===== config.mk =====
export PLATFORM = ihp-sg13g2
export DESIGN_NAME = nibble_serial_sub
export DESIGN_NICKNAME = d
export VERILOG_FILES = /design/src/rtl/nibble_sub_pkg.sv /design/src/rtl/nibble_serial_sub_sub4.sv /design/src/rtl/nibble_serial_sub.sv
export SDC_FILE = /design/constraint.sdc
export NUM_CORES = 1
export LEC_CHECK = 0
export BUFFER_PORTS_ARGS = -buffer_cell sg13g2_buf_2
export CAP_MARGIN = 5
export CORE_MARGIN = 20
export CORE_UTILIZATION = 23
export CTS_CLUSTER_DIAMETER = 120
export DETAILED_ROUTE_END_ITERATION = 16
export HOLD_SLACK_MARGIN = 0.1
export PLACE_DENSITY = 0.49
export SLEW_MARGIN = 20
export SYNTH_ARGS = -nofsm -noshare
export SYNTH_HDL_FRONTEND = slang
export SYNTH_SLANG_ARGS = --single-unit

===== constraint.sdc =====
create_clock -name clk -period 2.2 [get_ports clk]
set_clock_uncertainty 0.1 [all_clocks]
set_input_delay 0.44 -clock clk [delete_from_list [all_inputs] [get_ports clk]]
set_output_delay 0.44 -clock clk [all_outputs]
set_load 0.02 [all_outputs]

===== src/rtl/nibble_sub_pkg.sv =====
// Shared definitions for the nibble-serial subtractor.
//   state_t          : FSM state encoding (IDLE / RUN / DONE)
//   NIB_DEFAULT      : default slice width in bits
//   WIDTH_DEFAULT    : default operand width in bits
//   cnt_width()      : width of the nibble counter for a given step count
package nibble_sub_pkg;

  localparam int NIB_DEFAULT   = 4;
  localparam int WIDTH_DEFAULT = 32;

  typedef enum logic [1:0] {
    IDLE = 2'd0,
    RUN  = 2'd1,
    DONE = 2'd2
  } state_t;

  // A single-step configuration still needs a 1-bit counter.
  function automatic int cnt_width(input int nstep);
    return (nstep > 1) ? $clog2(nstep) : 1;
  endfunction

endpackage


===== src/rtl/nibble_serial_sub_sub4.sv =====
// sub4: combinational subtractor slice, diff = x - y - bi.
//   x, y  : slice operands
//   bi    : borrow in
//   diff  : slice difference
//   bo    : borrow out
// Built as x + ~y + ~bi with generate/propagate terms; the final carry
// out is the inverse of the borrow out.
module sub4 #(
  parameter int W = 4
) (
  input  logic [W-1:0] x,
  input  logic [W-1:0] y,
  input  logic         bi,
  output logic [W-1:0] diff,
  output logic         bo
);

  logic [W-1:0] g;
  logic [W-1:0] p;

  assign g = x & ~y;
  assign p = x ^ ~y;

  always_comb begin
    logic carry;
    diff  = '0;
    carry = ~bi;
    for (int i = 0; i < W; i++) begin
      diff[i] = p[i] ^ carry;
      carry   = g[i] | (p[i] & carry);
    end
    bo = ~carry;
  end

endmodule


===== src/rtl/nibble_serial_sub.sv =====
// nibble_serial_sub: multi-cycle subtractor, d = a - b - bin, one NIB-bit
// slice per clock, least significant slice first.
//   clk, rst_n          : clock, asynchronous active-low reset
//   in_valid / in_ready : operand handshake (a, b, bin)
//   out_valid/out_ready : result handshake (d, bout, zero, ovf)
//   d                   : difference
//   bout                : final borrow (a < b + bin, unsigned)
//   zero                : d == 0
//   ovf                 : signed overflow
// Handshake: a transfer happens on a rising edge where valid and ready are
// both high; in_ready depends only on state, and result outputs stay
// stable while out_valid is high and out_ready is low.
module nibble_serial_sub
  import nibble_sub_pkg::*;
#(
  parameter int WIDTH = WIDTH_DEFAULT,
  parameter int NIB   = NIB_DEFAULT
) (
  input  logic             clk,
  input  logic             rst_n,
  input  logic             in_valid,
  output logic             in_ready,
  input  logic [WIDTH-1:0] a,
  input  logic [WIDTH-1:0] b,
  input  logic             bin,
  output logic             out_valid,
  input  logic             out_ready,
  output logic [WIDTH-1:0] d,
  output logic             bout,
  output logic             zero,
  output logic             ovf
);

  localparam int NSTEP = WIDTH / NIB;
  localparam int CW    = cnt_width(NSTEP);

  if ((WIDTH % NIB) != 0) begin : g_bad_width
    $error("nibble_serial_sub: WIDTH must be a multiple of NIB");
  end

  state_t           state_q, state_d;
  logic [WIDTH-1:0] a_q, b_q, d_q, d_next;
  logic [CW-1:0]    cnt_q;
  logic             borrow_q, bout_q, zero_q, ovf_q;
  logic [NIB-1:0]   a_nib, b_nib, diff_nib;
  logic             slice_bo;
  logic             last_step;

  assign last_step = (cnt_q == CW'(NSTEP - 1));

  // Select the active slice and build the difference as it will look once
  // this slice is written, so the flags can be registered on the last step.
  always_comb begin
    int idx;
    idx    = int'(cnt_q) * NIB;
    a_nib  = a_q[idx +: NIB];
    b_nib  = b_q[idx +: NIB];
    d_next = d_q;
    d_next[idx +: NIB] = diff_nib;
  end

  sub4 #(.W(NIB)) u_slice (
    .x   (a_nib),
    .y   (b_nib),
    .bi  (borrow_q),
    .diff(diff_nib),
    .bo  (slice_bo)
  );

  always_comb begin
    state_d = state_q;
    unique case (state_q)
      IDLE:    if (in_valid)  state_d = RUN;
      RUN:     if (last_step) state_d = DONE;
      DONE:    if (out_ready) state_d = IDLE;
      default:                state_d = IDLE;
    endcase
  end

  always_ff @(posedge clk or negedge rst_n) begin
    if (!rst_n) begin
      state_q  <= IDLE;
      a_q      <= '0;
      b_q      <= '0;
      d_q      <= '0;
      cnt_q    <= '0;
      borrow_q <= 1'b0;
      bout_q   <= 1'b0;
      zero_q   <= 1'b0;
      ovf_q    <= 1'b0;
    end else begin
      state_q <= state_d;
      unique case (state_q)
        IDLE: begin
          if (in_valid) begin
            a_q      <= a;
            b_q      <= b;
            borrow_q <= bin;
            cnt_q    <= '0;
            d_q      <= '0;
            bout_q   <= 1'b0;
            zero_q   <= 1'b0;
            ovf_q    <= 1'b0;
          end
        end
        RUN: begin
          d_q      <= d_next;
          borrow_q <= slice_bo;
          cnt_q    <= cnt_q + 1'b1;
          if (last_step) begin
            cnt_q  <= '0;
            bout_q <= slice_bo;
            zero_q <= (d_next == '0);
            // Operands of differing sign overflow when the result sign
            // disagrees with the minuend.
            ovf_q  <= (a_q[WIDTH-1] != b_q[WIDTH-1]) &&
                      (d_next[WIDTH-1] != a_q[WIDTH-1]);
          end
        end
        default: ;
      endcase
    end
  end

  assign in_ready  = (state_q == IDLE);
  assign out_valid = (state_q == DONE);
  assign d         = d_q;
  assign bout      = bout_q;
  assign zero      = zero_q;
  assign ovf       = ovf_q;

endmodule


===== ihp-sg13g2_excerpts/config.mk =====
# Some lines of ihp-sg13g2/config.mk
# The design's config.mk overrides what is set with ?=.
export DONT_USE_CELLS += \
sg13g2_lgcp_1 \
sg13g2_sighold \
sg13g2_slgcp_1 \
sg13g2_dfrbp_2
export IO_PLACER_V ?= Metal2
export IO_PLACER_H ?= Metal3
export CORE_MARGIN ?= 17.5
export PLACE_DENSITY ?= 0.65
export MIN_ROUTING_LAYER    ?= Metal2
export MAX_ROUTING_LAYER    ?= Metal5

===== ihp-sg13g2_excerpts/tech.lef =====
# Some lines of ihp-sg13g2/lef/sg13g2_tech.lef
LAYER Metal2
  TYPE ROUTING ;
  DIRECTION VERTICAL ;
  PITCH 0.48 ;
  WIDTH 0.20 ;
END Metal2
LAYER Metal3
  TYPE ROUTING ;
  DIRECTION HORIZONTAL ;
  PITCH 0.42 ;
  WIDTH 0.20 ;
END Metal3
LAYER Metal4
  TYPE ROUTING ;
  DIRECTION VERTICAL ;
  PITCH 0.48 ;
  WIDTH 0.20 ;
END Metal4
LAYER Metal5
  TYPE ROUTING ;
  DIRECTION HORIZONTAL ;
  PITCH 0.42 ;
  WIDTH 0.20 ;
END Metal5
# Some lines of ihp-sg13g2/lef/sg13g2_stdcell.lef
SITE CoreSite
  CLASS CORE ;
  SIZE 0.48 BY 3.78 ;
END CoreSite

===== ihp-sg13g2_excerpts/setRC.tcl =====
# Some lines of ihp-sg13g2/setRC.tcl
# Resistance in kohm and capacitance in pF, per um of wire. Final timing uses extracted values instead.
set_layer_rc -layer Metal2 -resistance 2.53519E-03 -capacitance 1.69121E-04
set_layer_rc -layer Metal3 -resistance 1.54329E-03 -capacitance 1.82832E-04
set_layer_rc -layer Metal4 -resistance 6.31424E-04 -capacitance 1.66454E-04
set_layer_rc -layer Metal5 -resistance 6.84051E-04 -capacitance 8.57431E-05
set_wire_rc -signal -resistance 2.07259E-03 -capacitance 1.73072E-04
set_wire_rc -clock -resistance 2.48603E-03 -capacitance 1.44812E-04

===== ihp-sg13g2_excerpts/cells.lib =====
/* Excerpt of the cell library that the flow read, with its values unchanged. Cells: for some kinds
   of gate, the type with the most instances after synthesis of the first run. Some cells of the
   worst setup path after layout of the first run are included. Some of that path's arcs have their
   delay table, in full. Where several tables fit an arc's edges, the slowest sets its delay; tables
   that set no delay on this path are left out. Further tables are examples, with their first few
   index points only. Other cells, attributes and tables are omitted. */
/* ihp-sg13g2/lib/sg13g2_stdcell_typ_1p20V_25C.lib */
library (sg13g2_stdcell_typ_1p20V_25C) {
  delay_model : table_lookup;
  capacitive_load_unit (1,pf);
  leakage_power_unit : "1pW";
  time_unit : "1ns";
  voltage_unit : "1V";
  nom_temperature : 25;
  nom_voltage : 1.2;
  operating_conditions (sg13g2_stdcell_typ_1p20V_25C) {
    process : 1;
    temperature : 25;
    voltage : 1.2;
  }
  power_lut_template (POWER_7x7ds1) {
    variable_1 : input_transition_time;
    variable_2 : total_output_net_capacitance;
  }
  lu_table_template (TIMING_DELAY_7x7ds1) {
    variable_1 : input_net_transition;
    variable_2 : total_output_net_capacitance;
  }
  power_lut_template (passive_POWER_7x1ds1) {
    variable_1 : input_transition_time;
  }
  cell (sg13g2_a22oi_1) {
    area : 10.8486;
    pin (Y) {
      direction : "output";
      function : "!((A1*A2)+(B1*B2))";
      timing () {
        related_pin : "A2";
        timing_sense : negative_unate;
        timing_type : combinational;
        when : "(A1 * B1)";
        cell_rise (TIMING_DELAY_7x7ds1) {
          index_1 ("0.0186, 0.0966, 0.174, 0.3294, 0.6408, 1.263, 2.5074");
          index_2 ("0.001, 0.0234, 0.039, 0.0648, 0.108, 0.18, 0.3");
          values ( \
            "0.0613914, 0.19217, 0.281642, 0.430346, 0.678371, 1.09188, 1.78201", \
            "0.0914372, 0.225951, 0.315976, 0.46448, 0.713476, 1.12657, 1.81727", \
            "0.110246, 0.254308, 0.345001, 0.493732, 0.742196, 1.15669, 1.84546", \
            "0.135567, 0.304329, 0.400462, 0.552075, 0.801306, 1.21529, 1.90483", \
            "0.166234, 0.383976, 0.495571, 0.660718, 0.918833, 1.33579, 2.02576", \
            "0.19977, 0.497113, 0.636707, 0.833165, 1.12242, 1.56313, 2.26241", \
            "0.24372, 0.647254, 0.836079, 1.09066, 1.4424, 1.95054, 2.70573" \
          );
        }
      }
    }
    pin (A1) {
      direction : "input";
      capacitance : 0.00310361;
    }
    pin (A2) {
      direction : "input";
      capacitance : 0.00309569;
    }
    pin (B1) {
      direction : "input";
      capacitance : 0.00303787;
    }
    pin (B2) {
      direction : "input";
      capacitance : 0.00301539;
    }
  }
  cell (sg13g2_and3_1) {
    area : 12.7008;
    pin (X) {
      direction : "output";
      function : "(A*B*C)";
      timing () {
        related_pin : "A";
        timing_sense : positive_unate;
        timing_type : combinational;
        cell_fall (TIMING_DELAY_7x7ds1) {
          index_1 ("0.0186, 0.0966, 0.174, 0.3294, 0.6408, 1.263, 2.5074");
          index_2 ("0.001, 0.0234, 0.039, 0.0648, 0.108, 0.18, 0.3");
          values ( \
            "0.0603311, 0.11736, 0.152359, 0.209954, 0.305861, 0.465554, 0.731839", \
            "0.0950463, 0.153547, 0.18865, 0.246168, 0.342223, 0.501956, 0.768754", \
            "0.117302, 0.177467, 0.212699, 0.270265, 0.366204, 0.526106, 0.792165", \
            "0.148083, 0.212674, 0.248002, 0.305694, 0.401699, 0.561547, 0.82798", \
            "0.188985, 0.262033, 0.298036, 0.355207, 0.450967, 0.610199, 0.876677", \
            "0.238122, 0.325056, 0.362373, 0.420243, 0.516256, 0.675306, 0.940994", \
            "0.29496, 0.403625, 0.446033, 0.507632, 0.604822, 0.764567, 1.03049" \
          );
        }
      }
    }
    pin (A) {
      direction : "input";
      capacitance : 0.00253572;
    }
    pin (B) {
      direction : "input";
      capacitance : 0.00251441;
    }
    pin (C) {
      direction : "input";
      capacitance : 0.00252248;
    }
  }
  cell (sg13g2_buf_2) {
    area : 9.072;
    pin (X) {
      direction : "output";
      function : "A";
      timing () {
        related_pin : "A";
        timing_sense : positive_unate;
        timing_type : combinational;
        cell_rise (TIMING_DELAY_7x7ds1) {
          index_1 ("0.0186, 0.0966, 0.174, 0.3294, 0.6408, 1.263, 2.5074");
          index_2 ("0.001, 0.0468, 0.078, 0.1296, 0.216, 0.36, 0.6");
          values ( \
            "0.0560683, 0.126202, 0.169967, 0.241918, 0.362315, 0.562233, 0.895548", \
            "0.0935084, 0.164723, 0.20844, 0.280341, 0.400506, 0.601202, 0.934418", \
            "0.117733, 0.190429, 0.234213, 0.306203, 0.42641, 0.626761, 0.960431", \
            "0.152792, 0.229717, 0.272788, 0.344359, 0.46425, 0.664215, 0.997503", \
            "0.200937, 0.287749, 0.330368, 0.401223, 0.520785, 0.719891, 1.05289", \
            "0.26609, 0.368462, 0.411913, 0.48229, 0.601108, 0.800279, 1.13212", \
            "0.354724, 0.48041, 0.528316, 0.600564, 0.719995, 0.917843, 1.24889" \
          );
        }
      }
    }
    pin (A) {
      direction : "input";
      capacitance : 0.00261926;
    }
  }
  cell (sg13g2_dfrbpq_1) {
    area : 48.9888;
    cell_leakage_power : 510.516;
    pin (Q) {
      direction : "output";
      function : "IQ";
    }
    pin (CLK) {
      direction : "input";
      capacitance : 0.00276968;
      internal_power () {
        rise_power (passive_POWER_7x1ds1) {
          index_1 ("0.0186, 0.0966");
          values ( \
            "0.0110468, 0.0106605" \
          );
        }
      }
    }
    pin (D) {
      direction : "input";
      capacitance : 0.00141962;
    }
    pin (RESET_B) {
      direction : "input";
      capacitance : 0.00508666;
    }
    ff (IQ,IQN) {
      clear : "RESET_B'";
      clocked_on : "CLK";
      next_state : "D";
    }
  }
  cell (sg13g2_mux2_1) {
    area : 18.144;
    cell_leakage_power : 246.339;
    pin (X) {
      direction : "output";
      function : "(!S*A0)+(S*A1)";
      internal_power () {
        related_pin : "S";
        rise_power (POWER_7x7ds1) {
          index_1 ("0.0186, 0.0966, 0.174");
          index_2 ("0.001, 0.0234, 0.039");
          values ( \
            "0.00907677, 0.00945737, 0.00948487", \
            "0.00898543, 0.00934673, 0.00940513", \
            "0.00895423, 0.00924473, 0.00930633" \
          );
        }
      }
    }
    pin (A0) {
      direction : "input";
      capacitance : 0.00278055;
    }
    pin (A1) {
      direction : "input";
      capacitance : 0.00288461;
    }
    pin (S) {
      direction : "input";
      capacitance : 0.00505031;
    }
  }
  cell (sg13g2_nand2_1) {
    area : 7.2576;
    cell_leakage_power : 81.2456;
    pin (Y) {
      direction : "output";
      function : "!(A*B)";
    }
    pin (A) {
      direction : "input";
      capacitance : 0.00288593;
    }
    pin (B) {
      direction : "input";
      capacitance : 0.00297812;
    }
  }
  cell (sg13g2_o21ai_1) {
    area : 9.072;
    cell_leakage_power : 126.64;
    pin (Y) {
      direction : "output";
      function : "!((A1+A2)*B1)";
    }
    pin (A1) {
      direction : "input";
      capacitance : 0.00337155;
    }
    pin (A2) {
      direction : "input";
      capacitance : 0.0033406;
    }
    pin (B1) {
      direction : "input";
      capacitance : 0.00320963;
    }
  }
}

---- Word level (Yosys, flattened, before mapping) ----
Index checks and enable logic that the tools add are counted.
storage, ports and cells
  bits in registers ....................... 105
  input bits .............................. 69
  logic and storage cells ................. 67
operators by class
  $add $sub $neg .......................... 2
  equality and inequality tests ........... 8
  shift-type cells ........................ 4
  muxes and demuxes ....................... 19
  bitwise logic cells ..................... 17
  reductions and logical operators ........ 8
operator list
  operator                 number
  $pmux 32 s2              1
  $shiftx 32x6->4          2
  $neg 5->33               1
  $shift 4x33->32 const A  1
  $shiftx 4x33->32         1
  $bwmux 32                1
  $logic_not 32->1         1
  $mux 32                  1
  $pmux 1 s2               4
  $mux 2                   3
  $mux 3                   2
  $pmux 2 s3               1
  $pmux 3 s2               1
  $reduce_and 3->1         2
  $mux 1                   5
  $and 1x1->1              4
  $and 4x4->4              1
  $ne 2x2->1 const B       2
  $not 4->4                1
  $or 1x1->1               4
  $reduce_and 2->1         2
  $xor 1x1->1              4
  $xor 4x4->4              1
  $add 3x1->3 const B      1
  other kinds (9)          11

---- Depth between registers and ports, before layout ----
Gate-level depths: netlist of the first run.
  depth in word-level cells ............... 16
  mapped depth ............................ 13

---- Cells and area by module ----
Synthesis of the first run repeated with hierarchy kept, for this count alone.
unflattened totals
  cell total of the unflattened synthesis .. 446
  area, all modules ....................... 9,471.4 um^2
by module, submodules not included
  module             times used  cells each  area each (um^2)  sequential area each (um^2)
  nibble_serial_sub  1           409         9,094.1           5,143.8
  sub4               1           37          377.4             0.0

---- Least setup slack after synthesis of the first run ----
Ideal clock, no wire load.
  path kind ............................... register -> register
  start ................................... register cnt_q[0]
  end ..................................... register d_q[11] (netlist: d[11])
  arrival time ............................ 1.465 ns
  data required time ...................... 1.978 ns
  path slack .............................. 0.513 ns
  stages on the path, launching flop included .. 12
  buffers on the path ..................... 3
  period minus slack after synthesis ...... 1.687 ns
  cells stage by stage .................... dfrbpq_1 buf_8 buf_16 mux2_1 mux4_1 o21ai_1 and3_1 nor3_1 a221oi_1 and2_1 buf_4 o21ai_1
on the way
  word-level cells in the longest chain between the ends .. 13
  elaborated cells between the ends (all ways) .. 20
  classes of those cells .................. add/sub: 1; shift: 4; mux: 2; bitwise: 13
RTL lines
  item                      line                                                        text
  start: declaration        nibble_serial_sub.sv:43                                     logic [CW-1:0] cnt_q;
  start signal: assignment  nibble_serial_sub.sv:109                                    cnt_q <= cnt_q + 1'b1;
  $shiftx 32x6->4           nibble_serial_sub.sv:57                                     b_nib = b_q[idx +: NIB];
  $not 4->4                 nibble_serial_sub_sub4.sv:21, nibble_serial_sub_sub4.sv:22
  $xor 4x4->4               nibble_serial_sub_sub4.sv:22                                assign p = x ^ ~y;
  $and 1x1->1               nibble_serial_sub_sub4.sv:30                                carry = g[i] | (p[i] & carry);
  $or 1x1->1                nibble_serial_sub_sub4.sv:30
  $and 1x1->1               nibble_serial_sub_sub4.sv:30
  $or 1x1->1                nibble_serial_sub_sub4.sv:30
  $and 1x1->1               nibble_serial_sub_sub4.sv:30
  $or 1x1->1                nibble_serial_sub_sub4.sv:30
  $xor 1x1->1               nibble_serial_sub_sub4.sv:29                                diff[i] = p[i] ^ carry;
  $shiftx 4x33->32          nibble_serial_sub.sv:59                                     d_next[idx +: NIB] = diff_nib;
  $bwmux 32 (*)             nibble_serial_sub.sv:59
  $pmux 32 s2 (*)           nibble_serial_sub.sv:93                                     unique case (state_q)
  end signal: assignment    nibble_serial_sub.sv:107                                    d_q <= d_next;
  end: declaration          nibble_serial_sub.sv:42                                     logic [WIDTH-1:0] a_q, b_q, d_q, d_next;
Every way passes the cells marked *; elsewhere a longest branch is shown, timed or not.
A chain may end at the register's enable or synchronous reset.

---- Final worst setup path of the first run ----
  start ................................... register cnt_q[0]
  end ..................................... register d_q[6] (netlist: d[6])
Same word-level chain as after synthesis.

---- Use of the excerpt's cells after synthesis of the first run ----
cells by type
  cell              number  area (um^2)
  dfrbpq_1          105     5,143.8
  mux2_1            76      1,378.9
  o21ai_1           54      489.9
  nand2_1           50      362.9
  a22oi_1           10      108.5
  buf_2             9       81.6
  and3_1            3       38.1
  other types (27)  191     2,146.4
  all cells         498     9,750.2

---- Slew, load and delay along the final worst setup path of the first run ----
Extracted parasitics: loads include the wires, and delays are computed at the effective capacitance, not at the whole load.
start of the path
  path kind ............................... register -> register
  launch clock arrival .................... 0.3036 ns
arc by arc
  cell      timing arc  edges       wire delay to the input (ns)  input transition (ns)  load (pF)  cell delay (ns)  arrival at the output (ns)
  dfrbpq_1  CLK->Q      rise->rise  0.0000                        0.0308                 0.0155     0.2044           0.5081
  buf_2     A->X        rise->rise  0.0003                        0.0712                 0.0461     0.1506           0.6590
  buf_1     A->X        rise->rise  0.0006                        0.1021                 0.0137     0.1220           0.7815
  or2_1     A->X        rise->rise  0.0001                        0.0652                 0.0043     0.0882           0.8698
  mux4_1    A3->X       rise->rise  0.0000                        0.0289                 0.0096     0.1739           1.0438
  nor2b_1   B_N->Y      rise->rise  0.0001                        0.0586                 0.0228     0.2165           1.2604
  o21ai_1   B1->Y       rise->fall  0.0004                        0.2011                 0.0253     0.2160           1.4768
  and3_1    A->X        fall->fall  0.0005                        0.1775                 0.0039     0.1259           1.6032
  a22oi_1   A2->Y       fall->rise  0.0000                        0.0287                 0.0152     0.1484           1.7516
  nand2b_1  A_N->Y      rise->rise  0.0002                        0.1672                 0.0034     0.1119           1.8636
  buf_2     A->X        rise->rise  0.0000                        0.0520                 0.0512     0.1482           2.0118
  o21ai_1   A1->Y       rise->fall  0.0017                        0.1111                 0.0027     0.0844           2.0979
at the end point
  arrival time ............................ 2.0979 ns
  data required time ...................... 2.2855 ns
  path slack .............................. 0.1876 ns

==> flow_summary.toml, run 1 <==
[floorplan]
die_h_um = 246
floorplan.rows = 53
floorplan.core_area_mm2 = 0.0412
initial_util_pct = 23.7
tapCellCount = 0
ios = 106
dieArea_mm2 = 0.0605
chipWidth_um = 246

[worst_setup_path]
setup.worst_path.end_class = "register"
rr_endpoint = "d[6]"
worst_r2r_startpoint = "cnt_q[0]"
timing.critical_path.required_ns = 2.29
worst-path-max-fanout = 7
worst-r2r-cell-count = 11
timing.critical_path.arrival_ns = 2.10
kind_of_start_point_of_the_critical_path = "register"
rrSetupSlack_ns = 0.19
criticalPathCategory = "register to register"

[clock_network]
numCtsBuffers = 17
cts.repair_timing.setup_buffer_count = 0
clock-sinks = 105
worstSkewPairLatency_ns = 0.30
max-clock-path-buffers = 2
cts.clk_slew.worst_paths_ns = 0.03
cts.htree.levels = 4
tritoncts = "built"
root_buf_cell = "sg13g2_buf_8"

[layout]
final_stage_net_count = 723
antenna_cells = 0
commonest_cells_after_routing_fill_and_taps_aside = "sg13g2_buf_2, sg13g2_dfrbpq_1, sg13g2_mux2_1"
final_common_cell = "sg13g2_buf_2"
fill_cells = 2795
multi_input_comb_area_mm2 = 0.00412
final_cell_area_mm2 = 0.0116
fin_util_pct = 28.2
register_area_mm2 = 0.00514
layout-area-overhead-vs-synth_pct = 19.1
drive_gt1_share_pct = 21.9

[detailed_routing]
detail_route.drc_violations = 0
drtIter0Drc = 215
viasPerCell = 6.25
final_wirelength_mm = 23.2
detail_route.wl_per_cell_um = 35.3
detailroute.via_count = 4117
ant_nets = 0
drtPass1Iterations = 4

[run_status]
violations = "fanout limit"
outcome = "finished with violations"

[sta]
fin_tns_setup_ns = 0
maxClockFrequency_mhz = 497
hold_viol = 0
worst_slack_ns = 0.188
slew_violations = 0
finalSetupViolations = 0
slew_of_the_pin_with_the_lowest_slew_margin_ns = 0.357
slew_headroom_pct = 85.8
fanout_violations = 1
period_minus_slack_ns = 2.01
period_share_pct = 91.5
rsz_0062_raised_after_global_routing = "no"

[logic_synthesis]
synth_area_mm2 = 0.00975
syn_inst = 498
synthesis.nets = 567
syn_avg_cell_area_um2 = 19.6
synth.yosys.warnings = 1
synth-seq-area-share_pct = 52.8
predominant_post_synthesis_flop_cell = "sg13g2_dfrbpq_1"
ys_ff_latch = 105
synth_cell_types = 34

[place]
routabilityCongestion = 0.552
place.port_buffers = 105
detailedPlace.worstSlack_ns = 0.207
dpl_cell_area_mm2 = 0.0108
dp.final_hpwl_mm = 18.9

[global_routing]
grt_first_pass_wirelength_mm = 34.4
grt_overflow = 0
grt_pass1_vias = 4527
grt_antenna_before_repair = 0
maximum_number_of_pins_on_one_net_before_global_route_repair = 17
global_route.usage.total_pct = 5.18

[worst_hold_path]
holdPathStages = 2
min_to = "zero"
timing.hold.worst.class = "register to register"
hold_path_startpoint = "zero"

[power]
cellPowerDensity_mw_per_mm2 = 831
vdd.ir_drop.worst_mv = 6.51
leakagePower_nw = 1910

[flow_run]
max_cap_violations = 0
[area by class of cell]
| class | instances | area share (%) |
|---|---|---|
| sequential | 105 | 44.3 |
| multi-input combinational | 345 | 35.5 |
| timing repair buffer | 172 | 12.8 |
| clock buffer | 17 | 6.45 |
| inverter | 13 | 0.672 |
| clock inverter | 7 | 0.328 |
[how the worst max path moves through the flow]
stage	startpoint	endpoint	slack [ns]	depth (start not counted)
floorplan	cnt_q[0]	d[11]	0.51	11
global placement	cnt_q[0]	d[11]	0.22	11
detailed placement	cnt_q[0]	d[7]	0.21	11
CTS	cnt_q[0]	d[27]	0.19	11
global route	cnt_q[0]	ovf	0.03	12
finish	cnt_q[0]	d[6]	0.19	11
[registers in the layout, summed over array words and instances, names as in the netlist]
| name | count |
|---|---|
| a_q | 32 |
| d | 32 |
| borrow_q | 1 |
| zero | 1 |
| state_q | 2 |
| ovf | 1 |
| bout | 1 |
| cnt_q | 3 |
| b_q | 32 |
[what timing repair did]
action,4_1_cts,5_1_grt
endpoints found under the setup margin,0,7
hold buffers,0,0
resized for setup,0,2
[through the flow]
stage               power [W]  cells  hold slack, ns
floorplan             0.00695    498           0.197
global placement      0.00802    635           0.180
detailed placement    0.00802    635           0.183
CTS                   0.00972    659           0.193
global route           0.0103    659           0.189
finish                0.00965    659           0.189
[layer usage]
metal	GRT usage, %	wire [um]	vias up
Metal1	-	-	2172
Metal2	12.1	11700	1888
Metal3	8.90	11100	57
Metal4	0	404	0
Metal5	0	0	-
[synth_stat cells (4+ instances only)]
cell type	n	area share, %
sg13g2_nand4_1	6	0.67
sg13g2_nor3_1	10	0.93
sg13g2_nor4_1	4	0.45
sg13g2_a21oi_1	12	1.1
sg13g2_buf_4	4	0.60
sg13g2_nor2b_1	5	0.47
sg13g2_or4_1	4	0.60
sg13g2_nor2_1	29	2.2
sg13g2_buf_1	17	1.3
sg13g2_or2_1	9	0.84
sg13g2_o21ai_1	54	5.0
sg13g2_a21o_1	13	1.7
sg13g2_nand2_1	50	3.7
sg13g2_mux2_1	76	14
sg13g2_a221oi_1	4	0.60
sg13g2_buf_2	9	0.84
sg13g2_dfrbpq_1	105	53
sg13g2_nand3_1	15	1.4
sg13g2_mux4_1	8	3.1
sg13g2_nand2b_1	17	1.6
sg13g2_inv_1	11	0.61
sg13g2_and2_1	4	0.37
sg13g2_a22oi_1	10	1.1
[where the power goes]
group          total, W  internal, W  switching [W]
Clock           0.00168      0.00110       0.000580
Sequential      0.00412      0.00376       0.000359
Combinational   0.00384      0.00169        0.00215
[kinds of logic (layout without fill, tap and decap cells)]
group / after synthesis / after routing / synth area share, %
AO/OA/AOI/OAI: 94 / 94 / 9.69
XOR/XNOR: 2 / 2 / 0.298
buffers and inverters: 48 / 209 / 5.15
flip-flops: 105 / 105 / 52.8
multiplexers: 84 / 84 / 17.3
AND/OR/NAND/NOR: 165 / 165 / 14.8
[worst max-delay path: stages, from the launching register on]
cell and delay [ns]:
sg13g2_dfrbpq_1 0.20, sg13g2_buf_2 0.15, sg13g2_buf_1 0.12, sg13g2_or2_1 0.09
sg13g2_mux4_1 0.17, sg13g2_nor2b_1 0.22, sg13g2_o21ai_1 0.22, sg13g2_and3_1 0.13
sg13g2_a22oi_1 0.15, sg13g2_nand2b_1 0.11, sg13g2_buf_2 0.15, sg13g2_o21ai_1 0.08
(Power assumes the default switching activity.)
==> run 2, diff against run 1 <==
PLACE_DENSITY = 0.45   (was 0.49)
==> run 2 against run 1 <==
The flow still finishes with violations (fanout limit). Clock power about the same. Die area unchanged. Worst hold slack worse by 0.00095 ns. Sequential power about the same. Register-to-register slack about the same. Sequential share of layout area down 0.097 points. First-iteration DRC count down 23%.
==> flow_summary.toml, run 2 (synthesis results as in run 1) <==
[clock_network]
clock-sinks = 105
root_buf_cell = "sg13g2_buf_8"
cts.htree.levels = 4
cts.clk_slew.worst_paths_ns = 0.03
numCtsBuffers = 17
tritoncts = "built"
max-clock-path-buffers = 2
postCtsHoldBufs = 0
worstSkewPairLatency_ns = 0.30

[sta]
finalSetupViolations = 0
slew_headroom_pct = 87.0
maxClockFrequency_mhz = 494
slew_of_the_pin_with_the_lowest_slew_margin_ns = 0.326
rsz_0062_raised_after_global_routing = "no"
slew_violations = 0
hold_viol = 0
fin_tns_setup_ns = 0
fanout_violations = 1
period_share_pct = 91.9
period_minus_slack_ns = 2.02
fin_hold_ws_ns = 0.188

[detailed_routing]
viasPerCell = 6.23
detail_route.wl_per_cell_um = 35.5
drtPass1Iterations = 4
detail_route.drc_violations = 0
drtIter0Drc = 165
detailroute.via_count = 4138
final_wirelength_mm = 23.6
ant_nets = 0

[global_routing]
metal2_usage_pct = 11.5
grt_pass1_vias = 4485
grt_antenna_before_repair = 0
global_route.usage.total_pct = 5.19
gr-usage-metal3_pct = 9.43
maximum_number_of_pins_on_one_net_before_global_route_repair = 17
grt_overflow = 0
busiest_layer = "Metal2"
grt_use_metal4_pct = 0
grt_first_pass_wirelength_mm = 34.6

[power]
vdd.ir_drop.worst_mv = 16.4
power_w = 0.00968
cellPowerDensity_mw_per_mm2 = 831
leakagePower_nw = 1910

[floorplan]
ios = 106
dieArea_mm2 = 0.0605
tapCellCount = 0
die_h_um = 246
chipWidth_um = 246
initial_util_pct = 23.7
floorplan.core_area_mm2 = 0.0412
floorplan.rows = 53

[worst_setup_path]
criticalPathCategory = "register to register"
worst-path-max-fanout = 8
timing.critical_path.required_ns = 2.26
setup.worst_path.end_class = "register"
timing.critical_path.arrival_ns = 2.09
kind_of_start_point_of_the_critical_path = "register"

[layout]
commonest_cells_after_routing_fill_and_taps_aside = "sg13g2_buf_2, sg13g2_dfrbpq_1, sg13g2_mux2_1"
final_common_cell = "sg13g2_buf_2"
final_stage_net_count = 728
drive_gt1_share_pct = 20.6
antenna_cells = 0
layout-area-overhead-vs-synth_pct = 19.4

[place]
dp.final_hpwl_mm = 19.3
routabilityCongestion = 0.562
place.port_buffers = 105

[flow_run]
max_cap_violations = 0

[run_status]
outcome = "finished with violations"
violations = "fanout limit"

[worst_hold_path]
timing.hold.worst.class = "register to register"
[run 2: cell type report]
class / count / area, um^2
timing repair buffer: 177 / 1510
multi-input combinational: 345 / 4120
clock buffer: 17 / 749
inverter: 13 / 78.0
sequential: 105 / 5140
fill: 2785 / 29500
clock inverter: 7 / 38.1
[run 2: critical path, stage by stage, from the launching register on]
cell	delay (ns)
sg13g2_dfrbpq_1	0.22
sg13g2_buf_4	0.15
sg13g2_buf_8	0.10
sg13g2_mux2_1	0.16
sg13g2_mux4_1	0.22
sg13g2_o21ai_1	0.12
sg13g2_buf_1	0.19
sg13g2_xnor2_1	0.12
sg13g2_xnor2_1	0.11
sg13g2_nand2_1	0.06
sg13g2_buf_1	0.20
sg13g2_o21ai_1	0.13
[run 2: metrics by stage]
step / cells / setup WS, ns / utilization (%) / area (um^2)
2_1_floorplan: 498 / 0.513 / - / 9750
3_3_place_gp: 638 / 0.137 / 26.3 / 10800
3_5_place_dp: 638 / 0.0873 / 26.3 / 10800
4_1_cts: 662 / 0.0666 / 28.2 / 11600
5_1_grt: 664 / 0.000928 / 28.3 / 11600
6_report: 664 / 0.177 / 28.3 / 11600
[run 2: repair_timing]
action                     CTS  global route
gates resized for setup      0             3
setup buffers                0             2
setup endpoints to repair    0            15
[run 2: power by group]
| part | switching (W) | internal [W] | total [W] |
|---|---|---|---|
| logic | 0.00217 | 0.00168 | 0.00386 |
| registers | 0.000386 | 0.00376 | 0.00415 |
| clock network | 0.000569 | 0.00110 | 0.00167 |
| total | 0.00313 | 0.00655 | 0.00968 |
[run 2: worst paths after layout]
kind                       startpoint       to  slack [ns]  cells after the start
setup / recovery             cnt_q[0]     d[4]        0.18                     11
hold / removal                  d[28]    d[28]        0.19                      2
setup reg to reg             cnt_q[0]     d[4]        0.18                     11
hold reg to reg                 d[28]    d[28]        0.19                      2
max in group asynchronous       rst_n  b_q[14]        1.08                      4
min in group asynchronous       rst_n  b_q[11]        0.45                      2
[run 2: per-layer routing]
layer	share of wire, %	wire [um]	vias up
Metal2	49	11500	1880
Metal4	1.7	401	0
Metal1	-	-	2176
Metal5	0	0	-
Metal3	50	11700	82
==> run 3, diff against run 2 <==
CORE_ASPECT_RATIO = 1.4   (was unset)
==> run 3 against run 2 <==
The flow still finishes with violations (fanout limit). Worst setup slack improved by 0.048 ns. Largest power group unchanged. First-iteration DRC count grew 13%. Design area about the same.
==> flow_summary.toml, run 3 (synthesis results as in run 1) <==
[power]
leakagePower_nw = 1930
cellPowerDensity_mw_per_mm2 = 830
vdd.ir_drop.worst_mv = 12.5

[sta]
period_minus_slack_ns = 1.97
rsz_0062_raised_after_global_routing = "no"
hold_viol = 0
maxClockFrequency_mhz = 507
finalSetupViolations = 0
slew_of_the_pin_with_the_lowest_slew_margin_ns = 0.469
fin_hold_ws_ns = 0.188
period_share_pct = 89.7
slew_headroom_pct = 81.3
fanout_violations = 1
fin_tns_setup_ns = 0
slew_violations = 0

[detailed_routing]
wl_metal4_um = 218
wl_metal3_mm = 11.3
detail_route.wl_per_cell_um = 34.4
viasPerCell = 6.27
ant_nets = 0
drtIter0Drc = 186
final_wirelength_mm = 22.7
detail_route.drc_violations = 0
drtPass1Iterations = 4
metal2Wirelength_mm = 11.1
detailroute.via_count = 4130

[global_routing]
global_route.usage.total_pct = 5.08
maximum_number_of_pins_on_one_net_before_global_route_repair = 17
grt_first_pass_wirelength_mm = 33.6
metal2_usage_pct = 11.4
busiest_layer = "Metal2"
grt_antenna_before_repair = 0
grt_overflow = 0
gr-usage-metal3_pct = 9.07
grt_pass1_vias = 4529
grt_use_metal4_pct = 0.00720

[worst_setup_path]
setup.worst_path.end_class = "register"
timing.critical_path.required_ns = 2.28
worst-path-max-fanout = 8
kind_of_start_point_of_the_critical_path = "register"
criticalPathCategory = "register to register"
timing.critical_path.arrival_ns = 2.05

[clock_network]
postCtsHoldBufs = 0
worstSkewPairLatency_ns = 0.31
cts.clk_slew.worst_paths_ns = 0.03
tritoncts = "built"
root_buf_cell = "sg13g2_buf_8"
clock-sinks = 105
max-clock-path-buffers = 2
numCtsBuffers = 17
cts.htree.levels = 4
cts.repair_timing.setup_buffer_count = 0
cts_repair_resizes = 0

[place]
routabilityCongestion = 0.527
place.port_buffers = 105
dpl_cell_area_mm2 = 0.0108
dp.final_hpwl_mm = 18.5
placed_cells = 635

[floorplan]
floorplan.rows = 63
floorplan.core_area_mm2 = 0.0414
dieArea_mm2 = 0.0607
initial_util_pct = 23.6
ios = 106
tapCellCount = 0
die_h_um = 284
chipWidth_um = 214

[layout]
antenna_cells = 0
fin_util_pct = 28.1
post_layout_nonfiller_instances = 659
final_stage_net_count = 723
fill_cells = 2776
layout-area-overhead-vs-synth_pct = 19.4
drive_gt1_share_pct = 21.9
commonest_cells_after_routing_fill_and_taps_aside = "sg13g2_buf_2, sg13g2_dfrbpq_1, sg13g2_mux2_1"
final_common_cell = "sg13g2_buf_2"
final_cell_area_mm2 = 0.0116

[worst_hold_path]
timing.hold.worst.class = "register to register"

[flow_run]
max_cap_violations = 0

[run_status]
outcome = "finished with violations"
violations = "fanout limit"
[run 3: routing by layer]
| layer | vias to the layer above | part of all wire [%] |
|---|---|---|
| Metal5 | - | 0 |
| Metal4 | 0 | 0.96 |
| Metal1 | 2178 | - |
| Metal2 | 1896 | 49 |
| Metal3 | 56 | 50 |
[run 3: path summary, 6_finish.rpt]
check,startpoint,endpoint,slack [ns],cells past startpoint
worst max-delay path,cnt_q[0],d[28],0.23,11
worst min-delay path,d[29],d[29],0.19,2
worst max register to register,cnt_q[0],d[28],0.23,11
worst min register to register,d[29],d[29],0.19,2
max in group asynchronous,rst_n,b_q[27],1.14,3
min in group asynchronous,rst_n,d[23],0.29,1
[run 3: final cells by class]
type	count	area, um^2	share of cell area, %
Inverter	13	78.0	0.670
Timing Repair Buffer	172	1510	13.0
Clock buffer	17	749	6.44
Clock inverter	7	38.1	0.327
Sequential cell	105	5140	44.2
Multi-Input combinational cell	345	4120	35.4
[run 3: per-stage QoR]
step	total power, W	setup slack, ns
floorplan	0.00695	0.513
global placement	0.00797	0.209
detailed placement	0.00801	0.165
CTS	0.00970	0.155
global route	0.0103	0.0267
finish	0.00967	0.226
[run 3: report_power, final]
| part | internal [W] | total [W] | switching [W] |
|---|---|---|---|
| logic | 0.00173 | 0.00388 | 0.00215 |
| registers | 0.00376 | 0.00412 | 0.000357 |
| clock network | 0.00110 | 0.00167 | 0.000570 |
[run 3: critical path, stage by stage (launching register included)]
cell             delay [ns]
sg13g2_dfrbpq_1        0.22
sg13g2_buf_2           0.17
sg13g2_buf_1           0.10
sg13g2_mux2_1          0.15
sg13g2_mux4_1          0.20
sg13g2_o21ai_1         0.11
sg13g2_buf_1           0.18
sg13g2_xnor2_1         0.12
sg13g2_xnor2_1         0.11
sg13g2_nand2_1         0.06
sg13g2_buf_1           0.20
sg13g2_o21ai_1         0.13
